### src/rtl/mult_share_pkg.sv
// Shared FSM state type, default widths and the round-robin pick for mult_share_sequencer.
package mult_share_pkg;
  localparam int DEF_M    = 8;
  localparam int DEF_N    = 8;
  localparam int DEF_NREQ = 4;
  localparam int DEF_IDW  = $clog2(DEF_NREQ);
  localparam int MAXREQ   = 32;

  typedef enum logic [1:0] {IDLE, RUN, DONE} state_t;

  // One-hot grant on the first set bit of valid after 'last', wrapping at nreq.
  function automatic logic [MAXREQ-1:0] rr_pick(input logic [MAXREQ-1:0] valid,
                                                input int unsigned       nreq,
                                                input int unsigned       last);
    logic [MAXREQ-1:0] grant;
    logic [4:0]        idx;
    grant = '0;
    for (int unsigned k = 1; k <= MAXREQ; k++) begin
      idx = 5'((last + k) % nreq);
      if (k <= nreq && grant == '0 && valid[idx]) grant[idx] = 1'b1;
    end
    return grant;
  endfunction
endpackage

### src/rtl/mult_share_sequencer_core.sv
// Iterative shift-and-add multiplier: load captures operands, each step retires one multiplier bit.
// last_step flags the N-th step; acc holds the full product once that step has been taken.
module shift_add_core
  import mult_share_pkg::*;
#(
  parameter int M = DEF_M,
  parameter int N = DEF_N
) (
  input  logic           clk,
  input  logic           rst,
  input  logic           load,
  input  logic           step,
  input  logic [M-1:0]   a_in,
  input  logic [N-1:0]   b_in,
  output logic [M+N-1:0] acc,
  output logic           last_step
);
  localparam int CW = (N > 1) ? $clog2(N) : 1;

  logic [M+N-1:0] a_reg;
  logic [N-1:0]   b_reg;
  logic [CW-1:0]  cnt;

  always_ff @(posedge clk or negedge rst) begin
    if (!rst) begin
      a_reg <= '0;
      b_reg <= '0;
      acc   <= '0;
      cnt   <= '0;
    end else if (load) begin
      a_reg <= {{N{1'b0}}, a_in};
      b_reg <= b_in;
      acc   <= '0;
      cnt   <= '0;
    end else if (step) begin
      // Always N steps, even once b_reg has run out of ones, so latency never depends on data.
      if (b_reg[0]) acc <= acc + a_reg;
      a_reg <= a_reg << 1;
      b_reg <= b_reg >> 1;
      cnt   <= cnt + CW'(1);
    end
  end

  assign last_step = step && (cnt == CW'(N - 1));
endmodule

### src/rtl/mult_share_sequencer.sv
// Round-robin front end sharing one shift-and-add multiplier among NREQ requesters.
// Grant to rsp_valid is N+1 cycles; req_ready stays low until the held response is taken.
module mult_share_sequencer
  import mult_share_pkg::*;
#(
  parameter int M    = DEF_M,
  parameter int N    = DEF_N,
  parameter int NREQ = DEF_NREQ,
  parameter int IDW  = DEF_IDW
) (
  input  logic              clk,
  input  logic              rst,
  input  logic [NREQ-1:0]   req_valid,
  input  logic [NREQ*M-1:0] req_a,
  input  logic [NREQ*N-1:0] req_b,
  output logic [NREQ-1:0]   req_ready,
  output logic              rsp_valid,
  input  logic              rsp_ready,
  output logic [IDW-1:0]    rsp_id,
  output logic [M+N-1:0]    rsp_product,
  output logic              busy
);
  state_t          state, state_next;
  logic [IDW-1:0]  last_grant, grant_idx, id_reg;
  logic [NREQ-1:0] grant;
  logic [M-1:0]    sel_a;
  logic [N-1:0]    sel_b;
  logic            load, step, last_step;
  logic [M+N-1:0]  acc;

  always_comb begin
    grant     = '0;
    grant_idx = '0;
    sel_a     = '0;
    sel_b     = '0;
    if (state == IDLE) grant = NREQ'(rr_pick(MAXREQ'(req_valid), NREQ, int'(last_grant)));
    for (int i = 0; i < NREQ; i++) begin
      if (grant[i]) begin
        grant_idx = IDW'(i);
        sel_a     = req_a[i*M +: M];
        sel_b     = req_b[i*N +: N];
      end
    end
  end

  always_comb begin
    state_next = state;
    load       = 1'b0;
    step       = 1'b0;
    case (state)
      IDLE: begin
        if (|grant) begin
          load       = 1'b1;
          state_next = RUN;
        end
      end
      RUN: begin
        step = 1'b1;
        if (last_step) state_next = DONE;
      end
      DONE: begin
        if (rsp_ready) state_next = IDLE;
      end
      default: state_next = IDLE;
    endcase
  end

  always_ff @(posedge clk or negedge rst) begin
    if (!rst) begin
      state      <= IDLE;
      last_grant <= IDW'(NREQ - 1);
      id_reg     <= '0;
    end else begin
      state <= state_next;
      if (load) begin
        last_grant <= grant_idx;
        id_reg     <= grant_idx;
      end
    end
  end

  shift_add_core #(.M(M), .N(N)) u_core (
    .clk       (clk),
    .rst       (rst),
    .load      (load),
    .step      (step),
    .a_in      (sel_a),
    .b_in      (sel_b),
    .acc       (acc),
    .last_step (last_step)
  );

  // Response fields are gated by DONE so reset clears them without waiting for a clock.
  assign req_ready   = grant;
  assign busy        = (state != IDLE);
  assign rsp_valid   = (state == DONE);
  assign rsp_id      = rsp_valid ? id_reg : '0;
  assign rsp_product = rsp_valid ? acc : '0;
endmodule

### config.mk
export PLATFORM = ihp-sg13g2
export DESIGN_NAME = mult_share_sequencer
export DESIGN_NICKNAME = d
export VERILOG_FILES = /design/src/rtl/mult_share_pkg.sv /design/src/rtl/mult_share_sequencer_core.sv /design/src/rtl/mult_share_sequencer.sv
export SDC_FILE = /design/constraint.sdc
export NUM_CORES = 1
export LEC_CHECK = 0
export ABC_AREA = 1
export BUFFER_PORTS_ARGS = -buffer_cell sg13g2_buf_2
export CAP_MARGIN = 20
export CELL_PAD_IN_SITES_DETAIL_PLACEMENT = 0
export CELL_PAD_IN_SITES_GLOBAL_PLACEMENT = 2
export CORE_UTILIZATION = 29
export CTS_CLUSTER_DIAMETER = 200
export DETAILED_ROUTE_END_ITERATION = 7
export GPL_TIMING_DRIVEN = 0
export HOLD_SLACK_MARGIN = 0.02
export PLACE_DENSITY_LB_ADDON = 0.1
export SYNTH_ARGS = -nofsm -noshare
export SYNTH_HDL_FRONTEND = slang
export SYNTH_SLANG_ARGS = --single-unit
### constraint.sdc
create_clock -name clk -period 1.95 [get_ports clk]
set_input_delay 0.39 -clock clk [delete_from_list [all_inputs] [get_ports clk]]
set_output_delay 0.39 -clock clk [all_outputs]
set_load 0.01 [all_outputs]
==> impl_metrics.env, run 1 <==
export IMPL_diodes=0
export IMPL_drv_fanout=0
export IMPL_yosysUniqueCellTypes=28
export IMPL_internal_power_mw=4.380
export IMPL_avgSynthCellArea_um2=12.03
export IMPL_route_metal3_wl_mm=7.851
export IMPL_portBuffers=94
export IMPL_dp_hpwl_mm=13.25
export IMPL_clock_skew_ns=0.005337
export IMPL_worst_slew_pin_slew_ns=0.2651
export IMPL_track_usage=0.07280
export IMPL_synth_area_leaders="dfrbpq_1 (38%), nand2_1 (19%), nor2_1 (6.3%)"
export IMPL_nNetsFinal=768
export IMPL_cp_max_fo=8
export IMPL_ant_nets=0
export IMPL_p_switching_mw=2.443
export IMPL_tapCellCount=0
export IMPL_placedInstanceArea_um2=7348
export IMPL_clkSlewWorstSetupHoldPaths_ns=0.03
export IMPL_period_needed_ns=2.244
export IMPL_slew_violations=0
export IMPL_clk_path_buf_depth=2
export IMPL_hold_slack_ns=0.2934
export IMPL_fin_crit_sh=1.151
export IMPL_placementRows=38
export IMPL_violations="negative setup slack"
export IMPL_viasPerCell=5.211
export IMPL_synth_warnings=1
export IMPL_synth_area_um2=6243
export IMPL_final_core_util=0.4182
export IMPL_syn_nets=590
export IMPL_synthCells=519
export IMPL_seq_area_frac_synth=0.3845
export IMPL_vias=3658
export IMPL_multi_input_area_um2=3426
export IMPL_yosys_area_top_type="dfrbpq_1"
export IMPL_vdd_ir_drop_max_mv=12.75
export IMPL_hold_class="flip-flop to flip-flop"
export IMPL_tritoncts="built"
export IMPL_wl_metal4_um=153
export IMPL_cts_root_buf="buf_8"
export IMPL_layout_drive_gt1_share=0.2949
export IMPL_n_fill_cell=1409
export IMPL_grt_max_degree=9
export IMPL_antenna_found_initial=0
export IMPL_outcome="finished with violations"
export IMPL_die_w_um=181.7
export IMPL_final_common_cell="nand2_1"
export IMPL_final_area_um2=8794
export IMPL_critPathArrivalTime_ns=2.31
export IMPL_clock_latency_ns=0.18
export IMPL_die_area_um2=33020
export IMPL_grtUsagemetal2=0.1757
export IMPL_setup_violations_final=51
export IMPL_htree_levels=3
export IMPL_max_freq_mhz=445.7
export IMPL_drcViolationCount=0
export IMPL_worst_setup_path_start_kind="flip-flop"
export IMPL_powerDensity_nw_per_um2=776.0
export IMPL_rsz0062_at_grt="yes"
export IMPL_syn2layout_area_growth_pct=40.86
export IMPL_use_metal4=0.0008152
export IMPL_seqCellArea_um2=2404
export IMPL_busiest_layer="Metal2"
export IMPL_drv_cap=0
export IMPL_drt_iter0_drc=119
export IMPL_most_common_layout_cells="nand2_1 (132), buf_2 (98), inv_1 (69)"
export IMPL_initial_utilization=0.2969
export IMPL_wl_metal2_mm=9.268
export IMPL_place_congestion=0.5600
export IMPL_setup_ws_ns=-0.2938
export IMPL_relSlewSlack=0.8943
export IMPL_cp_required_ns=2.01
export IMPL_wire_per_inst_um=24.61
export IMPL_hold_buffers=0
export IMPL_hold_viol_final=0
export IMPL_firstDrtPassIters=4
export IMPL_netlist_area_leader_share=0.3845
export IMPL_die_h_um=181.7
export IMPL_pwr_share_clk=0.093
export IMPL_ys_ff_latch=49
export IMPL_grt_pass1_vias=3991
export IMPL_swShare=0.3581
export IMPL_grt_overflow=0
export IMPL_metal3_usage=0.1206
export IMPL_p_seq_frac=0.327
export IMPL_total_leakage_power_nw=813.7
export IMPL_combinationalPowerShare=0.580
export IMPL_cts_made_buffers=9
export IMPL_cts_sinks=49
export IMPL_routed_wl_mm=17.27
export IMPL_ioPinCount=95
export IMPL_critPathKind="flip-flop to flip-flop"
export IMPL_grt_pass1_wl_mm=27.03
export IMPL_cp_end_kind="flip-flop"
export IMPL_core_um2=21030
## power groups by stage
stage	Combinational, mW	Sequential [mW]	Clock (mW)
after global placement	2.55	2.23	0
after floorplan	1.91	2.18	0
final	3.96	2.23	0.633
after global routing	4.38	2.27	0.686
after CTS	3.86	2.23	0.649
after detailed placement	2.64	2.24	0
## synthesized netlist by cell type
cell,number
nand2_1,165
nand2_2,1
inv_4,2
a21o_1,4
xnor2_1,3
buf_4,2
nor3_1,11
nand3_1,25
buf_2,1
and3_1,1
buf_1,5
a22oi_1,6
nor2_2,6
inv_1,65
xor2_1,7
nand3b_1,4
a221oi_1,3
nor2b_1,24
nand2b_1,6
nor2_1,54
o21ai_1,40
a21oi_2,2
dfrbpq_1,49
buf_8,4
inv_8,2
inv_2,4
a21oi_1,21
and2_1,2
## cell type report
type,count,share of cell area
plain buffers,11,0.02765
clock buffers,9,0.02414
clock inverters,7,0.004333
inverters,73,0.05282
multi-input cells,385,0.3895
flip-flops and latches,49,0.2734
repair buffers,168,0.2282
## critical path: stages, from the launching register on
cell and delay [ns]:
dfrbpq_2 0.20, buf_8 0.08, buf_16 0.07, o21ai_1 0.11, nand2_1 0.07, o21ai_1 0.07
buf_2 0.12, nor2_2 0.04, a221oi_1 0.18, nand2_1 0.11, nor2_2 0.09, buf_1 0.09
nand2_2 0.05, a21oi_2 0.09, buf_8 0.11, buf_16 0.07, buf_16 0.06, buf_1 0.17
nand2_1 0.09, o21ai_1 0.05, nor3_1 0.07, nand2_1 0.05, nand2_2 0.05, nand2_2 0.03
## layer usage
layer | vias up | part of all wire
Metal5 | - | 0
Metal4 | 0 | 0.0089
Metal3 | 22 | 0.45
Metal2 | 1606 | 0.54
Metal1 | 2030 | -
## through the flow
step                setup WS [ns]  TNS [ns]  power, mW  instances
global route              -0.5257    -23.83      7.341        702
global placement          -0.4716    -18.49      4.786        613
CTS                       -0.2798    -11.64      6.740        697
finish                    -0.2938    -12.36      6.824        702
floorplan                -0.02011   -0.2534      4.096        519
detailed placement         -1.228    -49.75      4.882        636
## repair_timing
action	in CTS	in global routing
hold endpoints to repair	0	0
setup buffers	50	9
pin swaps	32	16
gates resized for setup	91	16
endpoints found under the setup margin	52	52
## kinds of logic (layout without fill, tap and decap cells)
group / Yosys count / count (layout) / share of synthesized area
flops: 49 / 49 / 0.3845
simple gates: 299 / 299 / 0.3758
buf+inv: 85 / 268 / 0.09765
xor+xnor: 10 / 10 / 0.02325
compound gates: 76 / 76 / 0.1188
## path summary, 6_finish.rpt
kind | from | slack (ns) | cells after the start | to
min | u_core.b_reg[2] | 0.29 | 2 | u_core.b_reg[2]
max in group asynchronous | rst | 1.00 | 3 | u_core.acc[4]
max reg2reg | last_grant[0] | -0.29 | 23 | u_core.a_reg[2]
max | last_grant[0] | -0.29 | 23 | u_core.a_reg[2]
min in group asynchronous | rst | 0.62 | 2 | u_core.acc[8]
min reg2reg | u_core.b_reg[2] | 0.29 | 2 | u_core.b_reg[2]
No activity file was read; power rests on OpenSTA's default activity.
==> run 2, diff against run 1 <==
--- a/config.mk
+++ b/config.mk
@@ -10,12 +10,14 @@
 export CAP_MARGIN = 20
 export CELL_PAD_IN_SITES_DETAIL_PLACEMENT = 0
 export CELL_PAD_IN_SITES_GLOBAL_PLACEMENT = 2
-export CORE_UTILIZATION = 29
+export CORE_UTILIZATION = 30
+export CTS_BUF_LIST = sg13g2_buf_2
 export CTS_CLUSTER_DIAMETER = 200
 export DETAILED_ROUTE_END_ITERATION = 7
 export GPL_TIMING_DRIVEN = 0
 export HOLD_SLACK_MARGIN = 0.02
 export PLACE_DENSITY_LB_ADDON = 0.1
+export SETUP_SLACK_MARGIN = 0.2
 export SYNTH_ARGS = -nofsm -noshare
 export SYNTH_HDL_FRONTEND = slang
 export SYNTH_SLANG_ARGS = --single-unit
==> run 2 against run 1 <==
  * The flow still finishes with violations (negative setup slack)
  * Wire length increased by 0.80%
  * Critical endpoint is now id_reg[1]
  * Setup slack got worse by 0.11 ns
  * Clock power down 46%
  * Flip-flop and latch count did not move
  * Largest power group unchanged
  * Global-route usage rose by 0.20 points
  * Non-clock buffer count increased by 13
  * Critical path depth rose by 2
==> impl_metrics.env, run 2 (synthesis results as in run 1) <==
export IMPL_outcome="finished with violations"
export IMPL_violations="negative setup slack"
export IMPL_drcViolationCount=0
export IMPL_ioPinCount=95
export IMPL_drv_fanout=0
export IMPL_diodes=0
export IMPL_portBuffers=94
export IMPL_cp_max_fo=6
export IMPL_clock_latency_ns=0.27
export IMPL_cp_buffers_inverters=15
export IMPL_cp_startpoint="last_grant[0]"
export IMPL_hold_class="input port to flip-flop"
export IMPL_setup_violations_final=52
export IMPL_initial_utilization=0.3100
export IMPL_placementRows=37
export IMPL_wire_per_inst_um=24.35
export IMPL_max_freq_mhz=424.8
export IMPL_swShare=0.3625
export IMPL_critPathArrivalTime_ns=2.52
export IMPL_grt_pass1_wl_mm=26.86
export IMPL_reg2reg_slack_ns=-0.40
export IMPL_relSlewSlack=0.8869
export IMPL_dp_cells=636
export IMPL_slew_violations=0
export IMPL_firstDrtPassIters=4
export IMPL_drt_iter0_drc=177
export IMPL_track_usage=0.07481
export IMPL_cts_root_buf="buf_2"
export IMPL_period_needed_ns=2.354
export IMPL_worst_setup_path_start_kind="flip-flop"
export IMPL_final_common_cell="nand2_1"
export IMPL_cts_sinks=49
export IMPL_combinationalPowerShare=0.630
export IMPL_critPathKind="flip-flop to flip-flop"
export IMPL_tapCellCount=0
export IMPL_clkSlewWorstSetupHoldPaths_ns=0.08
export IMPL_internal_power_mw=4.390
export IMPL_die_h_um=179.3
export IMPL_worst_slew_pin_slew_ns=0.2835
export IMPL_final_cells=715
export IMPL_ant_nets=0
export IMPL_critical_path_top_delay_family="buffers and inverters"
export IMPL_nNetsFinal=781
export IMPL_multi_input_area_um2=3476
export IMPL_r2r_end="id_reg[1]"
export IMPL_critPathMaxStageDelay_ns=0.22
export IMPL_die_area_um2=32130
export IMPL_slowest_stage="dfrbpq_2"
export IMPL_clk_path_buf_depth=2
export IMPL_cts_made_buffers=9
export IMPL_final_core_util=0.4459
export IMPL_powerDensity_nw_per_um2=767.0
export IMPL_p_switching_mw=2.497
export IMPL_cp_end_kind="flip-flop"
export IMPL_rsz0062_at_grt="yes"
export IMPL_cp_required_ns=2.11
export IMPL_die_w_um=179.3
export IMPL_core_um2=20140
export IMPL_vdd_ir_drop_max_mv=31.11
export IMPL_rr_startpoint="last_grant[0]"
export IMPL_layout_drive_gt1_share=0.3189
export IMPL_tns_ns=-18.47
export IMPL_syn2layout_area_growth_pct=43.82
export IMPL_setup_ws_ns=-0.4042
export IMPL_grt_pass1_vias=4028
export IMPL_tritoncts="built"
export IMPL_worstHoldStart="rsp_ready"
export IMPL_hold_buffers=0
export IMPL_routed_wl_mm=17.41
export IMPL_antenna_found_initial=0
export IMPL_p_seq_frac=0.320
export IMPL_n_fill_cell=1316
export IMPL_grt_max_degree=9
export IMPL_hold_viol_final=0
export IMPL_clock_skew_ns=0.01082
export IMPL_most_common_layout_cells="nand2_1 (124), buf_2 (107), inv_1 (68)"
export IMPL_fin_crit_sh=1.207
export IMPL_viasPerCell=5.200
export IMPL_htree_levels=3
export IMPL_crit_cells=25
export IMPL_endpoint="id_reg[1]"
export IMPL_drv_cap=0
export IMPL_path_common_cell="buf_8"
export IMPL_reg2reg_depth=25
export IMPL_dp_hpwl_mm=13.22
export IMPL_seqCellArea_um2=2404
export IMPL_pwr_share_clk=0.050
export IMPL_place_congestion=0.5461
export IMPL_vias=3718
export IMPL_power_mw=6.888
export IMPL_grt_overflow=0
export IMPL_total_leakage_power_nw=748.8
[run 2: layer usage]
metal | wire [µm] | global-route usage | part of all wire | up-vias
Metal1 | - | - | - | 2056
Metal2 | 9462 | 0.1798 | 0.54 | 1631
Metal3 | 7796 | 0.1248 | 0.45 | 31
Metal4 | 152 | 0 | 0.0087 | 0
Metal5 | 0 | 0 | 0 | -
[run 2: power by group through the flow]
stage | Clock, mW | Sequential [mW] | Combinational, mW
final | 0.344 | 2.21 | 4.34
after global routing | 0.393 | 2.24 | 4.80
after CTS | 0.360 | 2.20 | 3.94
after detailed placement | 0 | 2.24 | 2.67
after global placement | 0 | 2.23 | 2.56
after floorplan | 0 | 2.18 | 1.93
[run 2: worst register-to-register path: stages, from the launching register on]
cell	delay, ns
dfrbpq_2	0.22
buf_8	0.08
buf_16	0.07
buf_1	0.06
o21ai_1	0.17
a21oi_2	0.11
nand3_1	0.09
inv_2	0.04
a221oi_1	0.16
nand2_1	0.11
nor2_2	0.11
nand3_1	0.11
a21oi_2	0.10
buf_8	0.10
buf_16	0.07
inv_8	0.02
buf_16	0.07
nand2_2	0.04
buf_1	0.07
buf_1	0.06
buf_1	0.06
buf_2	0.08
buf_8	0.07
buf_8	0.06
buf_8	0.06
a21o_1	0.06
[run 2: layout make-up]
| type | instances | share of cell area |
|---|---|---|
| multi-input combinational | 385 | 0.3871 |
| sequential | 49 | 0.2677 |
| timing repair buffer | 180 | 0.2459 |
| inverter | 73 | 0.05193 |
| buffer | 12 | 0.03395 |
| clock buffer | 9 | 0.009093 |
| clock inverter | 7 | 0.004243 |
[run 2: how the worst min path moves through the flow]
stage	cells after the start	to	slack [ns]
after global routing	2	state[1]	0.25
after detailed placement	2	u_core.b_reg[1]	0.28
after CTS	2	state[1]	0.26
after global placement	2	u_core.b_reg[2]	0.28
after floorplan	2	u_core.b_reg[1]	0.27
final	2	state[1]	0.28
[run 2: repair_timing]
item | in CTS | in global routing
setup endpoints to repair | 60 | 60
setup buffers | 53 | 10
gates resized for setup | 105 | 26
pin swaps | 32 | 20
endpoints found under the hold margin | 0 | 0
[run 2: per-stage QoR]
step / setup WS [ns] / cell area [µm²] / hold WS (ns)
floorplan: -0.02006 / 6349 / 0.2692
global placement: -0.4301 / 7201 / 0.2841
detailed placement: -1.243 / 7368 / 0.2841
CTS: -0.3905 / 8658 / 0.2648
global route: -0.6248 / 8979 / 0.2502
finish: -0.4042 / 8979 / 0.2783
==> run 3, diff against run 2 <==
--- a/config.mk
+++ b/config.mk
@@ -10,7 +10,7 @@
 export CAP_MARGIN = 20
 export CELL_PAD_IN_SITES_DETAIL_PLACEMENT = 0
 export CELL_PAD_IN_SITES_GLOBAL_PLACEMENT = 2
-export CORE_UTILIZATION = 30
+export CORE_UTILIZATION = 33
 export CTS_BUF_LIST = sg13g2_buf_2
 export CTS_CLUSTER_DIAMETER = 200
 export DETAILED_ROUTE_END_ITERATION = 7
==> constraint.sdc (replaced) <==
create_clock -name clk -period 2.4 [get_ports clk]
set_input_delay 0.48 -clock clk [delete_from_list [all_inputs] [get_ports clk]]
set_output_delay 0.48 -clock clk [all_outputs]
set_load 0.01 [all_outputs]
==> run 3 against run 2 <==
  * The flow still finishes with violations (negative setup slack)
  * Sequential power decreased by 19%
  * Global-route usage increased by 0.38 points
  * Utilization grew 2.6 points
  * Setup slack gained 0.38 ns
  * Non-clock buffer count shrank 2
  * Via count increased by 0.65%
  * Wire length fell by 2.2%
  * Critical endpoint is now req_ready[0]
  * Largest power group unchanged
==> impl_metrics.env, run 3 (synthesis results as in run 1) <==
export IMPL_outcome="finished with violations"
export IMPL_violations="negative setup slack"
export IMPL_cp_buffers_inverters=7
export IMPL_critPathMaxStageDelay_ns=0.21
export IMPL_vias=3742
export IMPL_layout_drive_gt1_share=0.3029
export IMPL_reg2reg_depth=26
export IMPL_tritoncts="built"
export IMPL_cts_made_buffers=9
export IMPL_clkSlewWorstSetupHoldPaths_ns=0.07
export IMPL_rr_startpoint="last_grant[0]"
export IMPL_drcViolationCount=0
export IMPL_syn2layout_area_growth_pct=41.27
export IMPL_final_cells=713
export IMPL_critical_path_top_delay_family="simple AND/OR/NAND/NOR gates"
export IMPL_core_um2=18680
export IMPL_diodes=0
export IMPL_grt_max_degree=9
export IMPL_p_seq_frac=0.326
export IMPL_initial_utilization=0.3342
export IMPL_setup_ws_ns=-0.02015
export IMPL_wire_per_inst_um=23.87
export IMPL_cp_end_kind="output port"
export IMPL_placedInstanceArea_um2=7263
export IMPL_vdd_ir_drop_max_mv=10.50
export IMPL_drt_iter0_drc=194
export IMPL_grt_pass1_vias=3928
export IMPL_tns_ns=-0.02428
export IMPL_ioPinCount=95
export IMPL_firstDrtPassIters=4
export IMPL_final_area_um2=8820
export IMPL_htree_levels=3
export IMPL_grt_overflow=0
export IMPL_critPathArrivalTime_ns=1.94
export IMPL_clock_skew_ns=0.01145
export IMPL_whs_path_depth=2
export IMPL_min_to="u_core.b_reg[1]"
export IMPL_combinationalPowerShare=0.626
export IMPL_placementRows=36
export IMPL_cts_sinks=49
export IMPL_hold_class="flip-flop to flip-flop"
export IMPL_die_area_um2=29770
export IMPL_clk_path_buf_depth=2
export IMPL_total_leakage_power_nw=661.4
export IMPL_setup_violations_final=2
export IMPL_swShare=0.3608
export IMPL_powerDensity_nw_per_um2=625.3
export IMPL_reg2reg_slack_ns=0.05
export IMPL_slew_violations=0
export IMPL_die_h_um=172.5
export IMPL_clock_latency_ns=0.27
export IMPL_slowest_stage="dfrbpq_2"
export IMPL_hold_viol_final=0
export IMPL_cp_max_fo=4
export IMPL_place_congestion=0.5639
export IMPL_r2r_end="u_core.a_reg[5]"
export IMPL_p_switching_mw=1.990
export IMPL_critPathKind="flip-flop to output port"
export IMPL_pre_cts_ws_ns=-0.8394
export IMPL_worst_setup_path_start_kind="flip-flop"
export IMPL_rsz0062_at_grt="yes"
export IMPL_dp_cells=636
export IMPL_drv_fanout=0
export IMPL_relSlewSlack=0.8948
export IMPL_drv_cap=0
export IMPL_worstHoldStart="u_core.b_reg[1]"
export IMPL_final_common_cell="nand2_1"
export IMPL_most_common_layout_cells="nand2_1 (123), buf_2 (111), inv_1 (71)"
export IMPL_period_needed_ns=2.420
export IMPL_cp_cell_sequence="buf_2 -> inv_1 -> nor2_2 -> nor2_1 -> o21ai_1 -> inv_2 -> nand3_1 -> inv_2 -> a221oi_1 -> nand2_1 -> nor2_2 -> nand2_2 -> o21ai_1 -> nand2_2 -> buf_4 -> inv_4 -> buf_8"
export IMPL_tapCellCount=0
export IMPL_routed_wl_mm=17.02
export IMPL_power_mw=5.515
export IMPL_pwr_share_clk=0.049
export IMPL_worst_slew_pin_slew_ns=0.2637
export IMPL_dp_hpwl_mm=12.73
export IMPL_fin_crit_sh=1.008
export IMPL_viasPerCell=5.248
export IMPL_die_w_um=172.5
export IMPL_cp_required_ns=1.92
export IMPL_n_fill_cell=1228
export IMPL_hold_buffers=0
export IMPL_internal_power_mw=3.525
export IMPL_hold_slack_ns=0.3073
export IMPL_max_freq_mhz=413.2
export IMPL_antenna_found_initial=0
export IMPL_cts_root_buf="buf_2"
export IMPL_portBuffers=94
export IMPL_grt_pass1_wl_mm=26.04
export IMPL_nNetsFinal=779
export IMPL_final_core_util=0.4721
export IMPL_ant_nets=0
export IMPL_track_usage=0.07865
-- run 3: layer usage --
| metal | track usage | vias up | wire (µm) |
|---|---|---|---|
| Metal4 | 0 | 0 | 148 |
| Metal1 | - | 2055 | - |
| Metal2 | 0.1952 | 1651 | 9419 |
| Metal5 | 0 | - | 0 |
| Metal3 | 0.1264 | 36 | 7452 |
-- run 3: worst max-delay path by stage --
stage	startpoint	end	slack, ns	depth (start not counted)
3_5_place_dp	req_valid[0]	u_core.a_reg[6]	-0.84	25
3_3_place_gp	req_valid[0]	req_ready[0]	-0.15	16
5_1_grt	last_grant[0]	req_ready[0]	-0.19	17
4_1_cts	last_grant[0]	req_ready[2]	0.001	17
2_1_floorplan	req_valid[3]	req_ready[2]	0.30	13
6_report	last_grant[0]	req_ready[0]	-0.02	17
-- run 3: power by group through the flow --
stage	logic [mW]	clock network, mW	registers [mW]
finish	3.45	0.268	1.80
global route	3.80	0.313	1.82
CTS	3.05	0.282	1.79
detailed placement	2.08	0	1.81
global placement	1.99	0	1.81
floorplan	1.50	0	1.77
-- run 3: final cells by class --
| type | count | area (µm²) | share of cell area |
|---|---|---|---|
| multi-input cells | 385 | 3446 | 0.3907 |
| repair buffers | 178 | 2110 | 0.2393 |
| flip-flops and latches | 49 | 2404 | 0.2726 |
| inverters | 73 | 450.0 | 0.05102 |
| clock inverters | 7 | 38.10 | 0.004320 |
| plain buffers | 12 | 290.3 | 0.03292 |
| clock buffers | 9 | 81.65 | 0.009257 |
-- run 3: timing repair --
| action | CTS | global route |
|---|---|---|
| setup buffers | 53 | 8 |
| gates resized for setup | 77 | 52 |
| endpoints found under the setup margin | 52 | 51 |
| cloned | 0 | 0 |
| pin swaps | 19 | 19 |
-- run 3: tightest hold or removal path: stages (launching register included) --
cell and delay (ns):
dfrbpq_1 0.20, nand2_1 0.04, nand2_1 0.04
